File: config.mk
export PLATFORM = ihp-sg13g2
export DESIGN_NAME = db_target_pc_gen
export DESIGN_NICKNAME = d
export VERILOG_FILES = /design/src/rtl/db_target_pc_gen.sv
export SDC_FILE = /design/constraint.sdc
export NUM_CORES = 1
export LEC_CHECK = 0
export ABC_AREA = 1
export ABC_CLOCK_PERIOD_IN_PS = 6900
export BUFFER_PORTS_ARGS = -buffer_cell sg13g2_buf_2
export CAP_MARGIN = 20
export CORE_ASPECT_RATIO = 1.75
export CORE_MARGIN = 20
export CORE_UTILIZATION = 45
export CTS_CLUSTER_SIZE = 5
export DETAILED_ROUTE_END_ITERATION = 12
export PLACE_DENSITY = 0.73
export REMOVE_ABC_BUFFERS = 1
export SLEW_MARGIN = 5
export SYNTH_ARGS = -nofsm -noshare
export SYNTH_HDL_FRONTEND = slang
export SYNTH_SLANG_ARGS = --single-unit
File: constraint.sdc
create_clock -name clk -period 6.9 [get_ports clk]
set_input_delay 0 -clock clk [delete_from_list [all_inputs] [get_ports clk]]
set_output_delay 0 -clock clk [all_outputs]
set_load 0.03 [all_outputs]
File: src/rtl/db_target_pc_gen.sv
// db_target_pc_gen: emulated PC with step prescaler and wrap; breakpoint compare
// when DB_TARGET_BKPT_EN is defined.
module db_target_pc_gen #(
  parameter int MEM_WORDS      = 4096,
  parameter int PC_STEP_CYCLES = 50000
) (
  input  logic        clk,
  input  logic        rst_n,
  input  logic        paused,
  input  logic        pc_clear,
`ifdef DB_TARGET_BKPT_EN
  input  logic        bkpt_en,
  input  logic [31:0] bkpt_addr,
  output logic        bkpt_trig,
  output logic        bkpt_hit,
`endif
  output logic [31:0] pc
);
  localparam logic [31:0] STEP_LAST = 32'(PC_STEP_CYCLES - 1);
  localparam logic [31:0] PC_LAST   = 32'(4 * MEM_WORDS - 4);
  logic [31:0] step_q, step_d, pc_q, pc_d, pc_inc;
  logic        step_pulse;
  always_comb begin
    step_pulse = !paused && !pc_clear && step_q == STEP_LAST;
    pc_inc     = (pc_q == PC_LAST) ? '0 : pc_q + 32'd4;
    step_d     = (pc_clear || step_pulse) ? '0 : paused ? step_q : step_q + 32'd1;
    pc_d       = pc_clear ? '0 : step_pulse ? pc_inc : pc_q;
  end
  always_ff @(posedge clk or negedge rst_n) begin
    if (!rst_n) begin
      step_q <= '0;
      pc_q   <= '0;
    end else begin
      step_q <= step_d;
      pc_q   <= pc_d;
    end
  end
`ifdef DB_TARGET_BKPT_EN
  logic hit_q;
  assign bkpt_trig = step_pulse && bkpt_en && pc_inc == bkpt_addr;
  always_ff @(posedge clk or negedge rst_n) begin
    if (!rst_n) hit_q <= 1'b0;
    else hit_q <= bkpt_trig;
  end
  assign bkpt_hit = hit_q;
`endif
  assign pc = pc_q;
endmodule

==> impl_metrics.csv, run 1 <==
group,metric,value,unit
synth,ys_ff_latch,62,
critical_path,path_class,"reg2reg",
hold_path,min_path_cells,3,
die,core,12000,um2
critical_path,crit_family,"simple AND/OR/NAND/NOR gates",
timing,slew_viol_final,0,
power_and_ir_drop,irDropWorstVdd,0.00140,V
critical_path,end_kind,"flip-flop",
timing,whs,0.272,ns
critical_path,crit_required,7.07,ns
place,hpwl,7.86,mm
finish,seqCellArea,3040,um2
place,port_buffers,33,
global_routing,grt_pass1_vias,2544,
timing,rsz0062_at_grt,"false",
clock_network,clk_pin_slew,0.03,ns
finish,final_common_cell,"nor2_1",
critical_path,crit_buf_inv,2,
die,tap-cell-count,0,
global_routing,grt_max_degree,17,
die,die_w,124,um
synth,synth_cell_types,23,
run_status,status,"finished with violations",
timing,post-route-min-period,2.62,ns
finish,antenna_cells,0,
routing,vias,2605,
finish,drive_gt1_share,14.1,%
finish,nets,444,
timing,max_freq,382,MHz
die,dieArea,23200,um2
critical_path,path_depth,20,
critical_path,max_stage_delay,0.23,ns
run_status,violations,"max-fanout violations",
timing,post-route-period-util,37.9,%
place,dp_slack,4.28,ns
critical_path,crit_slowest_cell,"dfrbpq_1",
clock_network,tritoncts,"built",
synth,synth_warnings,1,
clock_network,cts_root_buf,"buf_8",
synth,syn-cell-area,5570,um2
clock_network,clk_latency,0.29,ns
routing,routed_wl,10.1,mm
power_and_ir_drop,leakage,366,nW
global_routing,grt_usage,6.17,%
synth,avgSynthCellArea,14.8,um2
clock_network,clock-sinks,62,
synth,ys_seq_area_share,54.5,%
clock_network,htreeDepth,4,
place,gp_congestion,0.506,
die,rows,38,
critical_path,cp_common_cell,"nand2_1",
critical_path,arrival,2.78,ns
die,die_h,187,um
timing,worst_slew_pin_slew,0.279,ns
run,max_cap_viol_count,0,
routing,first_iter_violations,122,
timing,finalHoldViolCount,0,
die,start_util,46.4,%
synth,yosys-top-cells-area,"dfrbpq_1, nor2_1, nor3_1",
routing,wl_per_cell,22.9,um
synth,synth_top_area_share,54.5,%
synth,ys.flop_type,"dfrbpq_1",
power_and_ir_drop,powerDensity,145,nW/um2
clock_network,clockBufferDepth,2,
timing,drv_fanout,1,
hold_path,min_path_type,"in2reg",
critical_path,crit_chain,"nand4_1 > nor4_1 > nand3_1 > nor2_1 > nand3_1 > nor2_1 > nand2_1 > nor2_1 > nand2_1 > nor2b_2 > nand3_1 > nor2b_1 > nand2_1 > inv_1 > nand2_1 > nor2_1 > nand2_1 > inv_1 > o21ai_1 > nor2b_1",
synth,synthCells,376,
finish,multi_input_area,2140,um2
critical_path,r2r_cells,20,
routing,viasPerCell,5.92,
timing,setup_ws,4.28,ns
timing,finalSetupTns,0,ns
die,num_io_pins,36,
critical_path,cp_max_fo,6,
global_routing,antenna_found_initial,0,
finish,layout_common_cells,"nor2_1, dfrbpq_1, nor3_1",
timing,skew,0.00469,ns
routing,drc,0,
global_routing,overflow,0,
routing,dr.pass1.iters,4,
synth,synth_top_area_cell,"dfrbpq_1",
clock_network,cts_made_buffers,17,
timing,slew_headroom,88.9,%
critical_path,startpoint_type,"flip-flop",
finish,fillers,663,
timing,finalSetupViolations,0,
global_routing,grt_pass1_wl,16.1,mm
routing,antenna_left,0,
finish,areaGrowthSynthToFinish,21.0,%
-- sequential cells by signal, summed over array words and instances (netlist names) --
register,count
step_q,32
pc,30
-- path summary, 6_finish.rpt --
path / start / slack (ns) / to
min in group asynchronous: rst_n / 0.31 / step_q[28]$_DFFE_PN0P_
min reg2reg: pc[13]$_DFFE_PN0P_ / 0.30 / pc[13]$_DFFE_PN0P_
max: step_q[8]$_DFFE_PN0P_ / 4.28 / pc[30]$_DFFE_PN0P_
max reg2reg: step_q[8]$_DFFE_PN0P_ / 4.28 / pc[30]$_DFFE_PN0P_
max in group asynchronous: rst_n / 5.82 / pc[19]$_DFFE_PN0P_
min: pc_clear / 0.27 / pc[9]$_DFFE_PN0P_
-- routing by layer --
| layer | up-vias | wire (um) | GRT usage (%) |
|---|---|---|---|
| Metal1 | 1412 | - | - |
| Metal3 | 59 | 3460 | 7.81 |
| Metal5 | - | 0 | 0 |
| Metal4 | 0 | 306 | 0 |
| Metal2 | 1134 | 6300 | 18.1 |
-- final cells by class --
type                    count  area share, %
inverters                  58           4.68
clock buffers              17           11.1
repair buffers             53           6.99
clock inverters             2          0.161
tie cells                   2          0.215
flip-flops and latches     62           45.0
multi-input cells         246           31.8
-- through the flow --
stage / instances / power, mW / util, % / cell area [um2]
6_report: 440 / 0.975 / 56.2 / 6740
5_1_grt: 440 / 0.996 / 56.2 / 6740
4_1_cts: 440 / 0.981 / 56.2 / 6740
3_5_place_dp: 418 / 0.506 / 49.5 / 5930
3_3_place_gp: 418 / 0.506 / 49.5 / 5930
2_1_floorplan: 368 / 0.496 / - / 5510
-- Yosys cell counts (3+ instances only) --
cell type   n
nand2_1    27
nand3_1    12
inv_1      58
nor2b_1     7
dfrbpq_1   62
and2_1      3
a21oi_1    10
o21ai_1     6
nor3_1     61
nand4_1    12
nand2_2     4
nor2_1     81
nor4_1     10
buf_1       8
nor3_2      5
-- worst register-to-register path: stages (launching register included) --
cell      delay, ns
dfrbpq_1       0.23
nand4_1        0.15
nor4_1         0.21
nand3_1        0.11
nor2_1         0.23
nand3_1        0.13
nor2_1         0.16
nand2_1        0.10
nor2_1         0.13
nand2_1        0.10
nor2b_2        0.12
nand3_1        0.12
nor2b_1        0.12
nand2_1        0.07
inv_1          0.06
nand2_1        0.07
nor2_1         0.12
nand2_1        0.07
inv_1          0.06
o21ai_1        0.06
nor2b_1        0.05
-- kinds of logic after synthesis --
| kind of cell | synth area share (%) |
|---|---|
| compound gates | 2.87 |
| buf+inv | 6.87 |
| flops | 54.5 |
| other cells | 0.130 |
| simple gates | 35.6 |
-- power breakdown --
group / internal (mW) / switching [mW] / total (mW)
logic: 0.00379 / 0.0111 / 0.0149
registers: 0.488 / 0.000415 / 0.488
clock network: 0.347 / 0.125 / 0.472
total: 0.838 / 0.136 / 0.975
-- repair_timing --
action	in CTS	in global routing
resized for setup	0	0
setup buffers	0	0
hold buffers	3	0
hold endpoints to repair	12	0
(Power assumes the default switching activity.)
==> inputs of run 2 (changes only) <==
--- a/config.mk
+++ b/config.mk
@@ -6,7 +6,7 @@
 export NUM_CORES = 1
 export LEC_CHECK = 0
 export ABC_AREA = 1
-export ABC_CLOCK_PERIOD_IN_PS = 6900
+export ABC_CLOCK_PERIOD_IN_PS = 2540
 export BUFFER_PORTS_ARGS = -buffer_cell sg13g2_buf_2
 export CAP_MARGIN = 20
 export CORE_ASPECT_RATIO = 1.75
==> constraint.sdc (replaced) <==
create_clock -name clk -period 2.54 [get_ports clk]
set_input_delay 0 -clock clk [delete_from_list [all_inputs] [get_ports clk]]
set_output_delay 0 -clock clk [all_outputs]
set_load 0.03 [all_outputs]
==> run 2 against run 1 <==
  * The flow still finishes with violations (max-fanout violations)
  * Sequential share of layout area shrank 1.7 points
  * Die area is the same
  * Combinational power grew to 2.7 times the previous value
  * Non-clock buffer count grew 31
  * Critical path type unchanged
  * Cell area grew 3.9%
  * Register-to-register slack lost 4.2 ns
==> impl_metrics.csv, run 2 (synthesis gave the netlist of run 1 again) <==
group,metric,value,unit
clock_network,cts_root_buf,"buf_8",
critical_path,crit_required,2.70,ns
clock_network,tritoncts,"built",
timing,post-route-period-util,98.2,%
die,rows,38,
global_routing,grt_max_degree,17,
timing,drv_fanout,1,
place,port_buffers,33,
timing,rsz0062_at_grt,"true",
clock_network,clockBufferDepth,2,
timing,whs,0.254,ns
critical_path,path_class,"reg2reg",
routing,wl_metal3,3.60,mm
finish,regMostFlops,"step_q",
routing,dr_wl_metal4,585,um
timing,worst_slew_pin_slew,0.286,ns
routing,antenna_left,0,
timing,finalSetupTns,0,ns
critical_path,max_stage_delay,0.19,ns
die,die_w,124,um
power_and_ir_drop,leakage,351,nW
clock_network,htreeDepth,4,
power_and_ir_drop,powerDensity,379,nW/um2
die,core,12000,um2
global_routing,grt_use_metal4,0,%
finish,final_common_cell,"nor2_1",
place,dp_cells,422,
timing,setup_ws,0.0455,ns
die,num_io_pins,36,
routing,routed_wl,10.7,mm
finish,antenna_cells,0,
run_status,status,"finished with violations",
clock_network,cts_made_buffers,17,
routing,first_iter_violations,200,
critical_path,arrival,2.66,ns
finish,drive_gt1_share,14.9,%
finish,areaGrowthSynthToFinish,25.8,%
critical_path,cp_common_cell,"buf_1",
run_status,violations,"max-fanout violations",
global_routing,grt_pass1_vias,2500,
timing,finalHoldViolCount,0,
critical_path,startpoint_type,"flip-flop",
routing,viasPerCell,5.89,
timing,slew_headroom,88.6,%
global_routing,overflow,0,
global_routing,grt_busiest_layer,"Metal2",
die,dieArea,23200,um2
critical_path,cp_max_fo,3,
finish,final_core_util,58.4,%
global_routing,grt_usage,6.40,%
timing,post-route-min-period,2.49,ns
place,hpwl,7.93,mm
global_routing,gr-usage-metal3,7.86,%
clock_network,clock-sinks,62,
power_and_ir_drop,irDropWorstVdd,0.00219,V
die,tap-cell-count,0,
finish,largest_reg_flops,32,
routing,drc,0,
global_routing,grt_pass1_wl,16.5,mm
timing,max_freq,401,MHz
die,die_h,187,um
place,dp_slack,0.0722,ns
critical_path,crit_slowest_cell,"dfrbpq_2",
place,gp_congestion,0.504,
timing,skew,0.00483,ns
hold_path,min_path_type,"in2reg",
run,max_cap_viol_count,0,
clock_network,clk_pin_slew,0.03,ns
global_routing,antenna_found_initial,0,
routing,vias,2775,
routing,drt-metal2-wl,6.55,mm
critical_path,end_kind,"flip-flop",
routing,dr.pass1.iters,4,
finish,stdcell_count,471,
finish,nets,475,
global_routing,use_metal2,19.1,%
finish,layout_common_cells,"nor2_1, nor3_1, dfrbpq_1",
clock_network,clk_latency,0.29,ns
routing,wl_per_cell,22.8,um
timing,slew_viol_final,0,
die,start_util,46.4,%
timing,finalSetupViolations,0,
[run 2: per-stage QoR]
step | area (um2) | total power [mW]
3_5_place_dp | 5960 | 1.37
2_1_floorplan | 5510 | 1.35
6_report | 7010 | 2.65
4_1_cts | 6770 | 2.67
3_3_place_gp | 5960 | 1.37
5_1_grt | 7010 | 2.71
[run 2: layout make-up]
type	instances	area, um2
sequential	62	3040
inverter	58	318
multi-input combinational	246	2180
clock buffer	17	749
timing repair buffer	84	700
tie	2	14.5
fill	650	4990
clock inverter	2	10.9
[run 2: layer usage]
metal   vias to the layer above  part of all wire (%)
Metal3                       83                    34
Metal4                        0                   5.5
Metal5                        -                     0
Metal1                     1473                     -
Metal2                     1219                    61
[run 2: worst max-delay path: cells and delay by family, from the launching register on]
kind,cells,cell delay (ns)
buf+inv,16,1.21
flops,1,0.19
simple gates,9,0.82
compound gates,2,0.17
[run 2: power by group]
part | switching, mW | internal, mW | total, mW
Clock | 0.346 | 0.942 | 1.29
Sequential | 0.00106 | 1.32 | 1.33
Combinational | 0.0296 | 0.0101 | 0.0397
[run 2: timing repair]
action	4_1_cts	5_1_grt
endpoints found under the hold margin	10	0
setup endpoints to repair	0	7
hold buffers	3	0
setup buffers	0	27
gates resized for setup	0	6
[run 2: final timing paths]
path | startpoint | endpoint | slack (ns) | cells past startpoint
setup / recovery | step_q[0]$_DFFE_PN0P_ | step_q[17]$_DFFE_PN0P_ | 0.05 | 27
hold / removal | pc_clear | pc[5]$_DFFE_PN0P_ | 0.25 | 3
setup reg to reg | step_q[0]$_DFFE_PN0P_ | step_q[17]$_DFFE_PN0P_ | 0.05 | 27
hold reg to reg | step_q[24]$_DFFE_PN0P_ | step_q[24]$_DFFE_PN0P_ | 0.30 | 2
max in group asynchronous | rst_n | pc[24]$_DFFE_PN0P_ | 1.49 | 5
min in group asynchronous | rst_n | step_q[15]$_DFFE_PN0P_ | 0.31 | 2
==> inputs of run 3 (changes only) <==
--- a/config.mk
+++ b/config.mk
@@ -11,10 +11,10 @@
 export CAP_MARGIN = 20
 export CORE_ASPECT_RATIO = 1.75
 export CORE_MARGIN = 20
-export CORE_UTILIZATION = 45
+export CORE_UTILIZATION = 30
 export CTS_CLUSTER_SIZE = 5
 export DETAILED_ROUTE_END_ITERATION = 12
-export PLACE_DENSITY = 0.73
+export PLACE_DENSITY = 0.55
 export REMOVE_ABC_BUFFERS = 1
 export SLEW_MARGIN = 5
 export SYNTH_ARGS = -nofsm -noshare
==> run 3 against run 2 <==
  * The flow still finishes with violations (max-fanout violations)
  * Critical path depth down 10
  * First-iteration DRC count is 28% lower
  * Via count up 0.18%
  * Worst hold slack gained 0.025 ns
  * Clock power barely moved
  * Critical endpoint is now step_q[31]$_DFFE_PN0P_
==> impl_metrics.csv, run 3 (synthesis gave the netlist of run 1 again) <==
group,metric,value,unit
power_and_ir_drop,irDropWorstVdd,0.00435,V
critical_path,r2r-end,"step_q[31]$_DFFE_PN0P_",
finish,antenna_cells,0,
critical_path,crit_family,"simple AND/OR/NAND/NOR gates",
clock_network,clock-sinks,62,
die,start_util,31.2,%
routing,dr_wl_metal4,332,um
finish,final_core_util,39.0,%
global_routing,grt_usage,5.20,%
timing,worst_slew_pin_slew,0.317,ns
critical_path,path_class,"reg2reg",
finish,nets,471,
critical_path,end_kind,"flip-flop",
power_and_ir_drop,powerDensity,384,nW/um2
clock_network,clockBufferDepth,2,
critical_path,r2r_start,"step_q[2]$_DFFE_PN0P_",
finish,drive_gt1_share,15.0,%
clock_network,tritoncts,"built",
die,die_w,143,um
critical_path,crit_required,2.71,ns
clock_network,cts_root_buf,"buf_8",
critical_path,path_depth,17,
global_routing,grt_max_degree,17,
run_status,status,"finished with violations",
finish,final_common_cell,"nor2_1",
critical_path,crit_path_end,"step_q[31]$_DFFE_PN0P_",
hold_path,worst_hold_startpoint,"pc_clear",
timing,finalHoldViolCount,0,
timing,slew_viol_final,0,
place,gp_congestion,0.524,
power_and_ir_drop,finalPower,2.67,mW
timing,slew_headroom,87.3,%
run_status,violations,"max-fanout violations",
hold_path,min_path_type,"in2reg",
routing,drc,0,
clock_network,clk_latency,0.30,ns
timing,rsz0062_at_grt,"true",
critical_path,r2r_cells,17,
routing,antenna_left,0,
global_routing,antenna_found_initial,0,
global_routing,overflow,0,
clock_network,htreeDepth,4,
global_routing,grt_pass1_vias,2740,
die,rows,46,
routing,wl_metal3,4.17,mm
die,core,17900,um2
critical_path,arrival,2.56,ns
timing,max_freq,417,MHz
timing,post-route-min-period,2.40,ns
critical_path,cp_common_cell,"nor3_2",
place,dp_cells,426,
timing,finalSetupTns,0,ns
place,hpwl,8.84,mm
critical_path,crit_chain,"nand2_2 > nor2_2 > nand4_1 > nor3_2 > nand4_1 > buf_2 > nor3_2 > nand4_1 > nor3_2 > nand4_1 > buf_2 > nor3_2 > nand3_1 > nor3_2 > nand2_2 > nand2_2 > nor2b_2",
global_routing,grt_pass1_wl,17.7,mm
finish,largest_reg_flops,32,
critical_path,worstSetupStartpoint,"step_q[2]$_DFFE_PN0P_",
timing,skew,0.00961,ns
finish,stdcell_count,467,
routing,drt-metal2-wl,6.91,mm
routing,dr.pass1.iters,4,
routing,first_iter_violations,143,
finish,regMostFlops,"step_q",
routing,viasPerCell,5.95,
die,die_h,220,um
routing,wl_per_cell,24.4,um
finish,layout_common_cells,"nor2_1, inv_1, nor3_1",
routing,routed_wl,11.4,mm
run,max_cap_viol_count,0,
critical_path,cp_max_fo,4,
timing,finalSetupViolations,0,
die,dieArea,31500,um2
place,port_buffers,33,
power_and_ir_drop,leakage,719,nW
clock_network,clk_pin_slew,0.03,ns
routing,vias,2780,
timing,whs,0.279,ns
critical_path,max_stage_delay,0.19,ns
timing,post-route-period-util,94.3,%
critical_path,crit_slowest_cell,"dfrbpq_2",
critical_path,crit_buf_inv,2,
critical_path,rrSetupSlack,0.14,ns
timing,drv_fanout,1,
die,num_io_pins,36,
finish,fillers,1126,
die,tap-cell-count,0,
critical_path,startpoint_type,"flip-flop",
finish,areaGrowthSynthToFinish,25.0,%
clock_network,cts_made_buffers,17,
## run 3: cell types whose count changed in the layout (fill, tap and decap cells not counted), sizes merged
cell,previous run,this run
buf,98,94
## run 3: final cells by class
class / instances / area [um2] / area share, %
multi-input combinational: 246 / 2160 / 31.0
clock buffer: 17 / 749 / 10.8
sequential: 62 / 3040 / 43.7
timing repair buffer: 80 / 671 / 9.64
inverter: 58 / 316 / 4.53
clock inverter: 2 / 10.9 / 0.156
tie: 2 / 14.5 / 0.208
## run 3: per-layer routing
metal | vias to the layer above | global-route usage [%] | share of wire, %
Metal4 | 0 | 0 | 2.9
Metal5 | - | 0 | 0
Metal2 | 1252 | 14.8 | 61
Metal3 | 67 | 6.84 | 37
Metal1 | 1461 | - | -
## run 3: how the worst min path moves through the flow
stage / slack, ns / depth (start not counted) / to
final: 0.28 / 3 / pc[7]$_DFFE_PN0P_
after global routing: 0.27 / 2 / pc[10]$_DFFE_PN0P_
after CTS: 0.25 / 3 / pc[7]$_DFFE_PN0P_
after detailed placement: 0.21 / 2 / pc[6]$_DFFE_PN0P_
after global placement: 0.21 / 2 / pc[5]$_DFFE_PN0P_
after floorplan: 0.06 / 1 / pc[23]$_DFFE_PN0P_
## run 3: power by group
group	internal, mW	switching, mW
Clock	0.943	0.360
Sequential	1.33	0.000922
Combinational	0.0113	0.0323
## run 3: worst register-to-register path, stage by stage (launching register included)
cell      delay (ns)
dfrbpq_2        0.19
nand2_2         0.05
nor2_2          0.09
nand4_1         0.16
nor3_2          0.17
nand4_1         0.11
buf_2           0.11
nor3_2          0.12
nand4_1         0.17
nor3_2          0.18
nand4_1         0.12
buf_2           0.12
nor3_2          0.12
nand3_1         0.16
nor3_2          0.19
nand2_2         0.10
nand2_2         0.03
nor2b_2         0.09
## run 3: timing repair
action / 4_1_cts / 5_1_grt
resized for setup: 0 / 6
hold buffers: 3 / 0
pin swaps: 3 / 14
setup endpoints to repair: 1 / 5
endpoints found under the hold margin: 11 / 0
gates cloned: 0 / 0
setup buffers: 2 / 17
## run 3: stage by stage
stage	instance area (um2)	setup WS (ns)
floorplan	5510	0.371
global placement	5990	0.0338
global route	6960	-0.130
CTS	6820	0.00116
finish	6960	0.144
detailed placement	5990	0.0111
